$ cat config.mk
export PLATFORM = asap7
export DESIGN_NAME = div_core_radix2_et
export DESIGN_NICKNAME = d
export VERILOG_FILES = /design/src/rtl/div_core_radix2_et.sv
export SDC_FILE = /design/constraint.sdc
export NUM_CORES = 1
export LEC_CHECK = 0
export BUFFER_PORTS_ARGS = -buffer_cell BUFx3_ASAP7_75t_R
export CORE_ASPECT_RATIO = 1.5
export CORE_MARGIN = 1
export CORE_UTILIZATION = 25
export CORNER = TC
export CTS_BUF_LIST = BUFx4_ASAP7_75t_R
export CTS_CLUSTER_SIZE = 8
export DETAILED_ROUTE_END_ITERATION = 7
export PLACE_DENSITY = 0.45
export SYNTH_ARGS = -nofsm -noshare
export SYNTH_HDL_FRONTEND = slang
export SYNTH_SLANG_ARGS = --single-unit
$ cat constraint.sdc
# times in ps, capacitances in fF
create_clock -name clk -period 1170 [get_ports clk]
set_clock_uncertainty 5 [all_clocks]
set_input_delay 117 -clock clk [delete_from_list [all_inputs] [get_ports clk]]
set_output_delay 117 -clock clk [all_outputs]
set_load 1 [all_outputs]
$ cat src/rtl/div_core_radix2_et.sv
// rtl/div_core_radix2_et.sv - unsigned radix-2 restoring divider with early termination
// Divisor is pre-aligned to the dividend MSB so only significant quotient bits are iterated.
module div_core_radix2_et #(
   parameter int DIV_WIDTH = 32,
   localparam int CW = $clog2(DIV_WIDTH)
) (
   input  logic                 clk,
   input  logic                 rst,
   input  logic                 start,
   input  logic [DIV_WIDTH-1:0] dividend,
   input  logic [DIV_WIDTH-1:0] divisor,
   input  logic [CW-1:0]        dividend_CLZ,
   input  logic [CW-1:0]        divisor_CLZ,
   input  logic                 divisor_is_zero,
   output logic                 busy,
   output logic                 done,
   output logic [DIV_WIDTH-1:0] quotient,
   output logic [DIV_WIDTH-1:0] remainder
);

   typedef enum logic {IDLE, RUN} state_t;

   state_t               state_q;
   logic                 done_q;
   logic [DIV_WIDTH-1:0] quotient_q, remainder_q;
   logic [DIV_WIDTH-1:0] rem_q, div_q, quo_q;
   logic [CW-1:0]        cnt_q;

   logic                 ge;
   logic [DIV_WIDTH-1:0] rem_d, quo_d;
   logic [CW-1:0]        shift_d;

   always_comb begin
      ge      = (rem_q >= div_q);
      rem_d   = ge ? (rem_q - div_q) : rem_q;
      quo_d   = {quo_q[DIV_WIDTH-2:0], ge};
      // Only meaningful when divisor_CLZ >= dividend_CLZ, i.e. on the iterative path.
      shift_d = divisor_CLZ - dividend_CLZ;
   end

   always_ff @(posedge clk) begin
      if (rst) begin
         state_q     <= IDLE;
         done_q      <= 1'b0;
         quotient_q  <= '0;
         remainder_q <= '0;
         rem_q       <= '0;
         div_q       <= '0;
         quo_q       <= '0;
         cnt_q       <= '0;
      end else begin
         done_q <= 1'b0;
         case (state_q)
            IDLE: begin
               if (start) begin
                  if (divisor_is_zero) begin
                     quotient_q  <= '1;
                     remainder_q <= dividend;
                     done_q      <= 1'b1;
                  end else if (divisor_CLZ < dividend_CLZ) begin
                     quotient_q  <= '0;
                     remainder_q <= dividend;
                     done_q      <= 1'b1;
                  end else begin
                     rem_q   <= dividend;
                     div_q   <= divisor << shift_d;
                     quo_q   <= '0;
                     cnt_q   <= shift_d;
                     state_q <= RUN;
                  end
               end
            end
            RUN: begin
               rem_q <= rem_d;
               div_q <= div_q >> 1;
               quo_q <= quo_d;
               if (cnt_q == '0) begin
                  state_q     <= IDLE;
                  done_q      <= 1'b1;
                  quotient_q  <= quo_d;
                  remainder_q <= rem_d;
               end else begin
                  cnt_q <= cnt_q - CW'(1);
               end
            end
            default: state_q <= IDLE;
         endcase
      end
   end

   assign busy      = (state_q == RUN);
   assign done      = done_q;
   assign quotient  = quotient_q;
   assign remainder = remainder_q;

   a_no_start_while_busy: assert property (@(posedge clk) disable iff (rst) !(start && busy));

endmodule
Word level (Yosys, flattened, before mapping)
Cells that the tools add are included.
{ "classes": {"reduce_logical": 4, "mux": 38, "order_cmp": 2, "div": 0, "mul": 0, "bitwise_logic": 1, "n_addsub": 3, "eq_ne": 6, "shifts": 1} }
{ "op_table": {"columns": ["cell", "n"], "rows": [
  ["$mux 32", 15],
  ["$pmux 32 s2", 4],
  ["$mux 31", 3],
  ["$pmux 31 s2", 1],
  ["$ge 32x32->1", 1],
  ["$shl 32x5->32", 1],
  ["$sub 32x32->32", 1],
  ["$mux 5", 4],
  ["$pmux 5 s2", 1],
  ["$mux 1", 8],
  ["$ne 2x2->1 const B", 4],
  ["$reduce_and 3->1", 2],
  ["$logic_not 5->1", 1],
  ["$lt 5x5->1", 1],
  ["$sub 5x1->5 const B", 1],
  ["$sub 5x5->5", 1],
  ["$pmux 1 s2", 2],
  ["$reduce_and 4->1", 1],
  ["$ne 3x3->1 const B", 1],
  ["$ne 2x1->1 const B", 1],
  ["$not 1->1", 1]
]} }
{ "word_totals": {"latch_bits": 0, "elab_cells": 63, "rom_bits": 0, "ram_bits": 0, "mem_count": 0, "reg_bits": 166, "output_inout_bits": 66} }

Depth between registers and ports, before layout
Gate-level depths: netlist (run 1).
{ "logic_depth": {"depth_word": 6, "mapped_depth": 15, "mapped_depth_nobuf": 13} }

Worst setup path after synthesis (run 1)
OpenSTA, ideal clock, no wires.
{ "synth_timing": {"kind": "input port to flip-flop", "startpoint": "input port divisor_CLZ[0]", "endpoint": "register div_q[1]", "t_arrival_ps": 514.6, "setup_time_ps": 20.7, "slack_ps": 629.7, "cell_stages": 13, "cell_sequence": "INVx1 NAND2x1 FAx1 FAx1 FAx1 FAx1 INVx1 AND2x2 AND2x2 NAND2x1 OR3x1 OA211x2 NOR2x1"} }
{ "synth_between": {"elab_chain_len": 6} }
{ "synth_lines": {"columns": ["item", "line", "text"], "rows": [
  ["start: declaration", "13", "input logic [CW-1:0] divisor_CLZ,"],
  ["$sub 5x5->5", "38", "shift_d = divisor_CLZ - dividend_CLZ;"],
  ["$shl 32x5->32", "66", "div_q <= divisor << shift_d;"],
  ["$mux 32", "60", "end else if (divisor_CLZ < dividend_CLZ) begin"],
  ["$mux 32", "56", "if (divisor_is_zero) begin"],
  ["$mux 32", "55", "if (start) begin"],
  ["$pmux 32 s2", "53", "case (state_q)"],
  ["end signal: assignment", "66", null],
  ["end signal: assignment", "75", "div_q <= div_q >> 1;"],
  ["end: declaration", "26", "logic [DIV_WIDTH-1:0] rem_q, div_q, quo_q;"]
]} }
Parallel ways exist; a longest one is shown, timed or not. The select of a mux whose other input is x is not followed.
A chain may end at the register's enable or synchronous reset.

Worst setup path after layout (run 1)
{ "layout_timing": {"startpoint": "register state_q (netlist: busy)", "endpoint": "register remainder_q[1] (netlist: remainder[1])"} }
{ "layout_between": {"elab_chain_len": 3} }
{ "layout_lines": {"columns": ["item", "line", "text"], "rows": [
  ["start: declaration", "23", "state_t state_q;"],
  ["start signal: assignment", "43", "state_q <= IDLE;"],
  ["start signal: assignment", "69", "state_q <= RUN;"],
  ["start signal: assignment", "78", "state_q <= IDLE;"],
  ["$not 1->1", null, null],
  ["$ne 3x3->1 (no line) / $ne 2x2->1 (equally long branches)", null, null],
  ["$reduce_and 3->1 (no line)", null, null],
  ["end signal: assignment", "58", "remainder_q <= dividend;"],
  ["end signal: assignment", "62", "remainder_q <= dividend;"],
  ["end signal: assignment", "81", "remainder_q <= rem_d;"],
  ["end: declaration", "25", "logic [DIV_WIDTH-1:0] quotient_q, remainder_q;"]
]} }
Parallel ways exist; a longest one is shown, timed or not.

==> flow_summary.toml, run 1 <==
[floorplan]
die_y_microns = 35.1
core.rowCount = 122
io_pins = 144
initial_utilization = 0.252
die_w_microns = 24.0
die_area_sq_um = 843
coreArea_sq_um = 724

[power]
power.total_uw = 644
leakagePower_nw = 166
max-vdd-ir-drop_v = 0.00149
powerDensity_nw_per_um2 = 3240

[clocking]
ctsResizeCount = 0
post-cts-setup-buffers = 0
cts_buffers = 17
clock_sinks = 166
clk_latency_ps = 85
cts.clk_slew.worst_paths_ps = 34
holdBufCountCts = 0
cts_root_buf = "BUFx4"
clockBufferDepth = 2
cts_tree = "done"
htree_levels = 4

[hold_path]
min_from = "quotient[7]$_SDFFE_PP0P_"
min_to = "quotient[7]$_SDFFE_PP0P_"
min_path_type = "reg -> reg"
hold_depth = 1

[synth]
seq_area_frac_synth = 0.266
synth_area_leader_cell = "DFFHQNx1"
ys_ff_latch = 166
netlist_instances = 1475
synth_area_leaders = "DFFHQNx1, OA211x2, AND2x2"
netlist.area_leader.share = 0.266
avgSynthCellArea_sq_um = 0.123
yosys_warnings = 1
synthFlopType = "DFFHQNx1"
synth_common_cells = "DFFHQNx1, AND2x2, INVx1"
synth_fp_nets = 1558
async_flop_share = 0
synth_cell_types = 40
synth_most_common_cell = "DFFHQNx1"
synthesis.area_sq_um = 182

[global_route]
grt_pass1_wl_microns = 7310
grt.overflow.total = 0
grt_usage = 0.0681
grt_pass1_vias = 12600
grt_max_degree = 73

[final_layout]
regArea_sq_um = 48.4
nets = 1616
drive_above_1_share = 0.421
antenna_cells = 0
nFillCells = 3374
final_core_util = 0.274
fin_cells = 1790
multi_input_area_sq_um = 118
stdcell_area_sq_um = 199
area_delta_synth_final_pct = 9.11

[timing]
drv_slew = 0
min_period_over_period = 0.496
hold_ws_ps = 51.9
fin_tns_setup_ps = 0
tightest_slew_ps = 297
slew_headroom = 0.0710
hold_viol = 0
rsz0062_at_grt = "no"
setup_slack_ps = 590
setup_viol = 0
fmax_mhz = 1720
finalCriticalPeriod_ps = 580

[worst_setup_path]
critical_path_arrival_ps = 646
reg2reg_depth = 7
worst_setup_path_start_kind = "register"
r2r_slack_ps = 590
required_ps = 1236
r2r_end = "remainder[1]$_SDFFE_PP0P_"
path_class = "reg -> reg"
r2r-start = "busy$_SDFF_PP0_"
crit_path_end_kind = "register"
crit_fanout = 72

[routing]
routed_via_density = 7.53
ant_nets = 0
wl_per_cell_microns = 2.67
wl_m2_microns = 1970
dr.pass1.iters = 4
wl_m4_microns = 249
wl_m3_microns = 2450
drt_iter0_drc = 295
route.vias.total = 13500
drt_drc_violations_left = 0
wl_microns = 4790

[job]
max-cap-violations = 0

[outcome]
status = "completed"

[place]
gp_congestion = 0.578
hpwl_microns = 3630
place_area_sq_um = 194
dp.cells = 1758
place_ws_ps = 527
port_buffers = 143
-- sequential cells by signal, indices dropped and copies added (netlist names) --
signal	flops
busy	1
cnt_q	5
div_q	32
done	1
quo_q	31
quotient	32
rem_q	32
remainder	32
-- critical path, stage by stage, from the launching register on --
cell and delay (ps):
DFFHQNx3 121, INVx2 90, AND3x1 78, NOR2x1 52
BUFx6f 44, AO21x1 52, OAI22x1 16, AND2x2 26
-- power breakdown --
part	total, mW	leakage [nW]	internal (mW)	switching, mW
registers	0.205	37.2	0.189	0.0159
logic	0.325	124	0.159	0.166
clock network	0.114	4.53	0.0364	0.0777
total	0.644	166	0.384	0.260
-- cells by family after synthesis --
kind of cell | count (synthesis) | synth area share
AO/OA/AOI/OAI | 526 | 0.361
AND/OR/NAND/NOR | 436 | 0.215
buffers and inverters | 261 | 0.0839
flip-flops | 166 | 0.266
XOR/XNOR | 65 | 0.0572
adder cells (fa/ha/maj) | 21 | 0.0171
-- how the worst max path moves through the flow --
stage	start	endpoint	slack (ps)	cells past startpoint
after floorplan	divisor_CLZ[0]	div_q[1]$_SDFFE_PP0P_	630	13
after global placement	divisor_CLZ[0]	div_q[30]$_SDFFE_PP0P_	532	15
after detailed placement	divisor_CLZ[0]	div_q[30]$_SDFFE_PP0P_	527	15
after CTS	busy$_SDFF_PP0_	remainder[1]$_SDFFE_PP0P_	607	7
after global routing	busy$_SDFF_PP0_	remainder[1]$_SDFFE_PP0P_	563	7
final	busy$_SDFF_PP0_	remainder[1]$_SDFFE_PP0P_	590	7
-- layer usage --
layer	GRT usage	part of all wire	vias up
M7	0	0	-
M6	0	0	0
M5	0.0157	0.023	0
M4	0.0147	0.052	67
M3	0.145	0.51	477
M2	0.154	0.41	7605
M1	-	-	5337
-- cells in the final DEF, fill, tap and decap left out, types with 5 or more instances in the layout --
cell type / instances
AOI211x1: 40
OR4x1: 10
AO32x1: 5
FAx1: 5
AOI21x1: 66
OA211x2: 122
NAND3x1: 7
NOR2x1: 44
AOI221x1: 36
XNOR2x2: 56
OAI22x1: 34
AND4x1: 9
INVx1: 139
AND3x1: 54
MAJx2: 16
NAND2x1: 67
OAI21x1: 32
OR2x2: 18
AO221x1: 9
AO22x1: 9
OR3x1: 72
AO21x1: 89
BUFx4: 17
AND2x2: 153
OA21x2: 66
DFFHQNx1: 165
XOR2x2: 9
INVx2: 5
BUFx3: 154
OA222x2: 9
-- layout make-up --
class,count,area share
multi-input cells,1048,0.596
flip-flops and latches,166,0.244
repair buffers,157,0.0700
well taps,244,0.0358
inverters,143,0.0318
clock inverters,15,0.0139
clock buffers,17,0.00873
(Power assumes the default switching activity.)
==> run 2: changes to the inputs <==
==> constraint.sdc (replaced) <==
# times in ps, capacitances in fF
create_clock -name clk -period 590 [get_ports clk]
set_clock_uncertainty 5 [all_clocks]
set_input_delay 59 -clock clk [delete_from_list [all_inputs] [get_ports clk]]
set_output_delay 59 -clock clk [all_outputs]
set_load 1 [all_outputs]
==> run 2 against run 1 <==
Effect of this change:
- utilization increased by 0.50 points
- non-clock buffer count increased by 33
- sequential power increased by 97%
- flip-flop and latch count unchanged
- critical path depth increased by 3
- highest routed layer unchanged
==> flow_summary.toml, run 2 (same netlist as run 1, synthesis figures left out) <==
[outcome]
status = "completed"

[worst_setup_path]
critPathMaxStageDelay_ps = 80
critical_path_arrival_ps = 583
cp_slowest_cell = "DFFHQNx1"
crit_chain = "OA211x2 -> OA31x2 -> OA21x2 -> OR4x1 -> OA211x2 -> OA211x2 -> BUFx3 -> AND3x1 -> OR3x1 -> AOI221x1"
crit_path_end_kind = "register"
critPathTopFamily = "compound AO/OA/AOI/OAI gates"
required_ps = 649
crit_fanout = 22
crit_buf_inv = 1
worst_setup_path_start_kind = "register"
r2r_slack_ps = 66
path_class = "reg -> reg"
worst_path_most_repeated_cell = "OA211x2"

[global_route]
grt_usage = 0.0694
grt_pass1_wl_microns = 7420
grt_max_degree = 141
grt_pass1_vias = 12700
grt.overflow.total = 0

[clocking]
cts_buffers = 17
clock_sinks = 166
clk_latency_ps = 85
ctsResizeCount = 0
cts_root_buf = "BUFx4"
htree_levels = 4
clockBufferDepth = 2
cts_tree = "done"
cts.clk_slew.worst_paths_ps = 34

[timing]
slew_headroom = 0.266
finalCriticalPeriod_ps = 524
hold_viol = 0
min_period_over_period = 0.888
fmax_mhz = 1910
tightest_slew_ps = 235
setup_viol = 0
drv_slew = 0
fin_tns_setup_ps = 0
rsz0062_at_grt = "no"

[power]
max-vdd-ir-drop_v = 0.00320
powerDensity_nw_per_um2 = 6390
leakagePower_nw = 172

[routing]
wl_m2_microns = 2030
drt_drc_violations_left = 0
ant_nets = 0
wl_microns = 4920
wl_m3_microns = 2520
wl_per_cell_microns = 2.70
dr.pass1.iters = 4
routed_via_density = 7.53
route.vias.total = 13700
drt_iter0_drc = 236
wl_m4_microns = 246

[floorplan]
die_y_microns = 35.1
die_w_microns = 24.0
io_pins = 144
coreArea_sq_um = 724
die_area_sq_um = 843
initial_utilization = 0.252
core.rowCount = 122

[final_layout]
final_cell_mix = "DFFHQNx1, BUFx3, AND2x2"
drive_above_1_share = 0.433
antenna_cells = 0
fin_cells = 1823
area_delta_synth_final_pct = 11.1
nets = 1649
final_core_util = 0.279
layout_commonest_cell = "DFFHQNx1"

[job]
max-cap-violations = 0

[place]
port_buffers = 143
gp_congestion = 0.580
hpwl_microns = 3730
dp.cells = 1774

[hold_path]
min_path_type = "in -> reg"
-- run 2: changes by cell type in the layout (fill, tap and decap cells not counted), moves of 2 or more --
cell | previous run | this run
BUFx10 | 0 | 2
BUFx2 | 0 | 16
BUFx3 | 154 | 163
BUFx6f | 3 | 8
CKINVDCx5p33 | 0 | 2
INVx8 | 3 | 5
-- run 2: final timing paths --
path,from,end,depth (start not counted)
setup / recovery,div_q[24]$_SDFFE_PP0P_,rem_q[9]$_SDFFE_PP0P_,10
hold / removal,dividend[30],remainder[30]$_SDFFE_PP0P_,3
setup reg to reg,div_q[24]$_SDFFE_PP0P_,rem_q[9]$_SDFFE_PP0P_,10
hold reg to reg,quotient[20]$_SDFFE_PP0P_,quotient[20]$_SDFFE_PP0P_,1
-- run 2: repair_timing --
action / in CTS / in global routing
setup buffers: 0 / 0
endpoints found under the hold margin: 32 / 0
hold buffers: 16 / 0
-- run 2: metal layers --
layer  global-route usage  up-vias  part of all wire
M1                      -     5403                 -
M2                  0.155     7761              0.41
M3                  0.149      487              0.51
M4                 0.0146       70             0.050
M5                 0.0164        0             0.024
M6                      0        0                 0
M7                      0        -                 0
-- run 2: tightest hold or removal path: cells and delay by family --
kind                   cells  cell delay, ps
buffers and inverters      1              15
AOI/OAI and AO/OA          2              43
-- run 2: stage by stage --
stage               setup WS (ps)  total power [mW]  area, sq um  hold slack (ps)
global placement             87.8              1.08          196             53.0
CTS                          71.1              1.30          202             4.57
global route                 51.6              1.34          202             1.83
detailed placement           83.9              1.08          196             53.2
finish                       66.3              1.29          202             8.63
floorplan                     108             0.979          182             51.4
-- run 2: cell type report --
type,count,area (sq um)
tap,244,7.12
fill,3383,522
multi-input combinational,1048,118
clock buffer,17,1.74
sequential,166,48.4
clock inverter,15,2.83
inverter,143,6.31
timing repair buffer,190,17.4
-- run 2: where the power goes --
group,switching (mW),internal (mW),total (mW)
combinational,0.337,0.325,0.662
sequential,0.0294,0.374,0.404
clock,0.154,0.0719,0.226
total,0.521,0.771,1.29
==> run 3: changes to the inputs <==
--- a/config.mk
+++ b/config.mk
@@ -6,14 +6,17 @@
 export NUM_CORES = 1
 export LEC_CHECK = 0
 export BUFFER_PORTS_ARGS = -buffer_cell BUFx3_ASAP7_75t_R
+export CELL_PAD_IN_SITES_DETAIL_PLACEMENT = 1
+export CELL_PAD_IN_SITES_GLOBAL_PLACEMENT = 1
 export CORE_ASPECT_RATIO = 1.5
 export CORE_MARGIN = 1
 export CORE_UTILIZATION = 25
 export CORNER = TC
 export CTS_BUF_LIST = BUFx4_ASAP7_75t_R
-export CTS_CLUSTER_SIZE = 8
+export CTS_CLUSTER_DIAMETER = 8
+export CTS_CLUSTER_SIZE = 28
 export DETAILED_ROUTE_END_ITERATION = 7
-export PLACE_DENSITY = 0.45
+export PLACE_DENSITY = 0.52
 export SYNTH_ARGS = -nofsm -noshare
 export SYNTH_HDL_FRONTEND = slang
 export SYNTH_SLANG_ARGS = --single-unit
==> run 3 against run 2 <==
Effect of this change:
- final area decreased by 0.27%
- global-route usage grew 0.33 points
- hold slack improved by 1.8 ps
- first-iteration DRC count increased by 3.0%
- power down 0.21%
- register-to-register slack better by 12 ps
- largest power group unchanged
- combinational power about the same
- critical path depth is 3 higher
- flip-flop and latch count unchanged
- count of clock-buffer cells in the layout unchanged
- sequential power barely moved
- via count about the same
==> flow_summary.toml, run 3 (same netlist as run 1, synthesis figures left out) <==
[routing]
wl_m3_microns = 2670
wl_per_cell_microns = 2.80
wl_microns = 5100
wl_m4_microns = 222
ant_nets = 0
routed_via_density = 7.53
drt_drc_violations_left = 0
dr.pass1.iters = 4
wl_m2_microns = 2080
drt_iter0_drc = 243
route.vias.total = 13700

[timing]
drv_slew = 0
setup_slack_ps = 78.6
finalCriticalPeriod_ps = 511
rsz0062_at_grt = "no"
setup_viol = 0
slew_headroom = 0.329
fmax_mhz = 1960
fin_tns_setup_ps = 0
hold_viol = 0
hold_ws_ps = 10.4
min_period_over_period = 0.867
tightest_slew_ps = 215

[worst_setup_path]
required_ps = 652
reg2reg_depth = 13
crit_path_end_kind = "register"
critical_path_arrival_ps = 574
r2r_end = "rem_q[3]$_SDFFE_PP0P_"
r2r_slack_ps = 79
critPathMaxStageDelay_ps = 84
crit_chain = "INVx1 -> AND2x2 -> FAx1 -> MAJx2 -> OAI21x1 -> AOI21x1 -> NOR2x1 -> OAI21x1 -> OA211x2 -> BUFx3 -> AOI21x1 -> OR3x1 -> AOI221x1"
cp_slowest_cell = "OA211x2"
r2r-start = "div_q[0]$_SDFFE_PP0P_"
crit_fanout = 27
path_class = "reg -> reg"
worst_setup_path_start_kind = "register"

[clocking]
cts_buffers = 17
clockBufferDepth = 2
clock_sinks = 166
cts_tree = "done"
cts.clk_slew.worst_paths_ps = 33
clk_latency_ps = 86
htree_levels = 4
cts_root_buf = "BUFx4"

[final_layout]
nFillCells = 3814
layout_commonest_cell = "BUFx3"
antenna_cells = 0
stdcell_area_sq_um = 202
area_delta_synth_final_pct = 10.8
nets = 1650
drive_above_1_share = 0.434
final_cell_mix = "BUFx3, DFFHQNx1, AND2x2"

[outcome]
status = "completed"

[hold_path]
hold_depth = 4
min_to = "rem_q[6]$_SDFFE_PP0P_"
min_path_type = "in -> reg"
min_from = "dividend[6]"

[power]
power.total_mw = 1.29
powerDensity_nw_per_um2 = 6390
leakagePower_nw = 170
max-vdd-ir-drop_v = 0.00313

[place]
place_ws_ps = 85.9
hpwl_microns = 3920
place_area_sq_um = 196
port_buffers = 143
gp_congestion = 0.595

[job]
max-cap-violations = 0

[floorplan]
die_y_microns = 35.1
io_pins = 144
initial_utilization = 0.252
die_w_microns = 24.0
coreArea_sq_um = 724
die_area_sq_um = 843
core.rowCount = 122

[global_route]
grt.overflow.total = 0
grt_pass1_vias = 13200
grt_max_degree = 63
grt_usage = 0.0727
grt_pass1_wl_microns = 7670
-- run 3: cell count changes in the layout (fill, tap and decap cells not counted), sizes merged --
cell and delta:
BUF +1
-- run 3: power by group --
group / internal (mW) / total [mW] / switching (mW)
Clock: 0.0699 / 0.221 / 0.151
Combinational: 0.324 / 0.664 / 0.340
Sequential: 0.374 / 0.405 / 0.0306
Total: 0.768 / 1.29 / 0.521
-- run 3: repair_timing --
action                    4_1_cts  5_1_grt
hold endpoints to repair       32        0
setup buffers                   0        0
hold buffers                   16        0
gates resized for setup         0        0
-- run 3: area by class of cell --
cell class	instances	area, sq um	area share
clock buffers	17	1.74	0.00860
clock inverters	15	2.73	0.0135
inverters	143	6.31	0.0313
multi-input cells	1048	118	0.587
flip-flops and latches	166	48.4	0.240
well taps	244	7.12	0.0353
repair buffers	191	17.0	0.0843
-- run 3: worst max-delay path by stage --
stage                                      start                  endpoint  slack, ps  depth (start not counted)
final                      div_q[0]$_SDFFE_PP0P_     rem_q[3]$_SDFFE_PP0P_         79                         13
after global routing       div_q[0]$_SDFFE_PP0P_     rem_q[3]$_SDFFE_PP0P_         58                         13
after CTS                 div_q[24]$_SDFFE_PP0P_     rem_q[3]$_SDFFE_PP0P_         81                         10
after detailed placement  rem_q[24]$_SDFFE_PP0P_    rem_q[13]$_SDFFE_PP0P_         86                         10
after global placement            divisor_CLZ[0]  quotient[2]$_SDFFE_PP0P_         91                         13
after floorplan                   divisor_CLZ[0]     div_q[1]$_SDFFE_PP0P_        108                         13
-- run 3: routing by layer --
| layer | global-route usage | part of all wire | vias to the layer above |
|---|---|---|---|
| M1 | - | - | 5407 |
| M2 | 0.158 | 0.41 | 7786 |
| M3 | 0.160 | 0.52 | 448 |
| M4 | 0.0142 | 0.044 | 88 |
| M5 | 0.0186 | 0.025 | 0 |
| M6 | 0 | 0 | 0 |
| M7 | 0 | 0 | - |
-- run 3: metrics by stage --
stage | utilization | cells
floorplan | - | 1475
global placement | 0.271 | 1776
detailed placement | 0.271 | 1776
CTS | 0.279 | 1824
global route | 0.279 | 1824
finish | 0.279 | 1824
-- run 3: critical path: cells and delay by family (launching register included) --
kind / cells / cell delay [ps]
AO/OA/AOI/OAI: 6 / 190
AND/OR/NAND/NOR: 3 / 86
adder cells (fa/ha/maj): 2 / 68
buffers and inverters: 2 / 76
flip-flops: 1 / 59
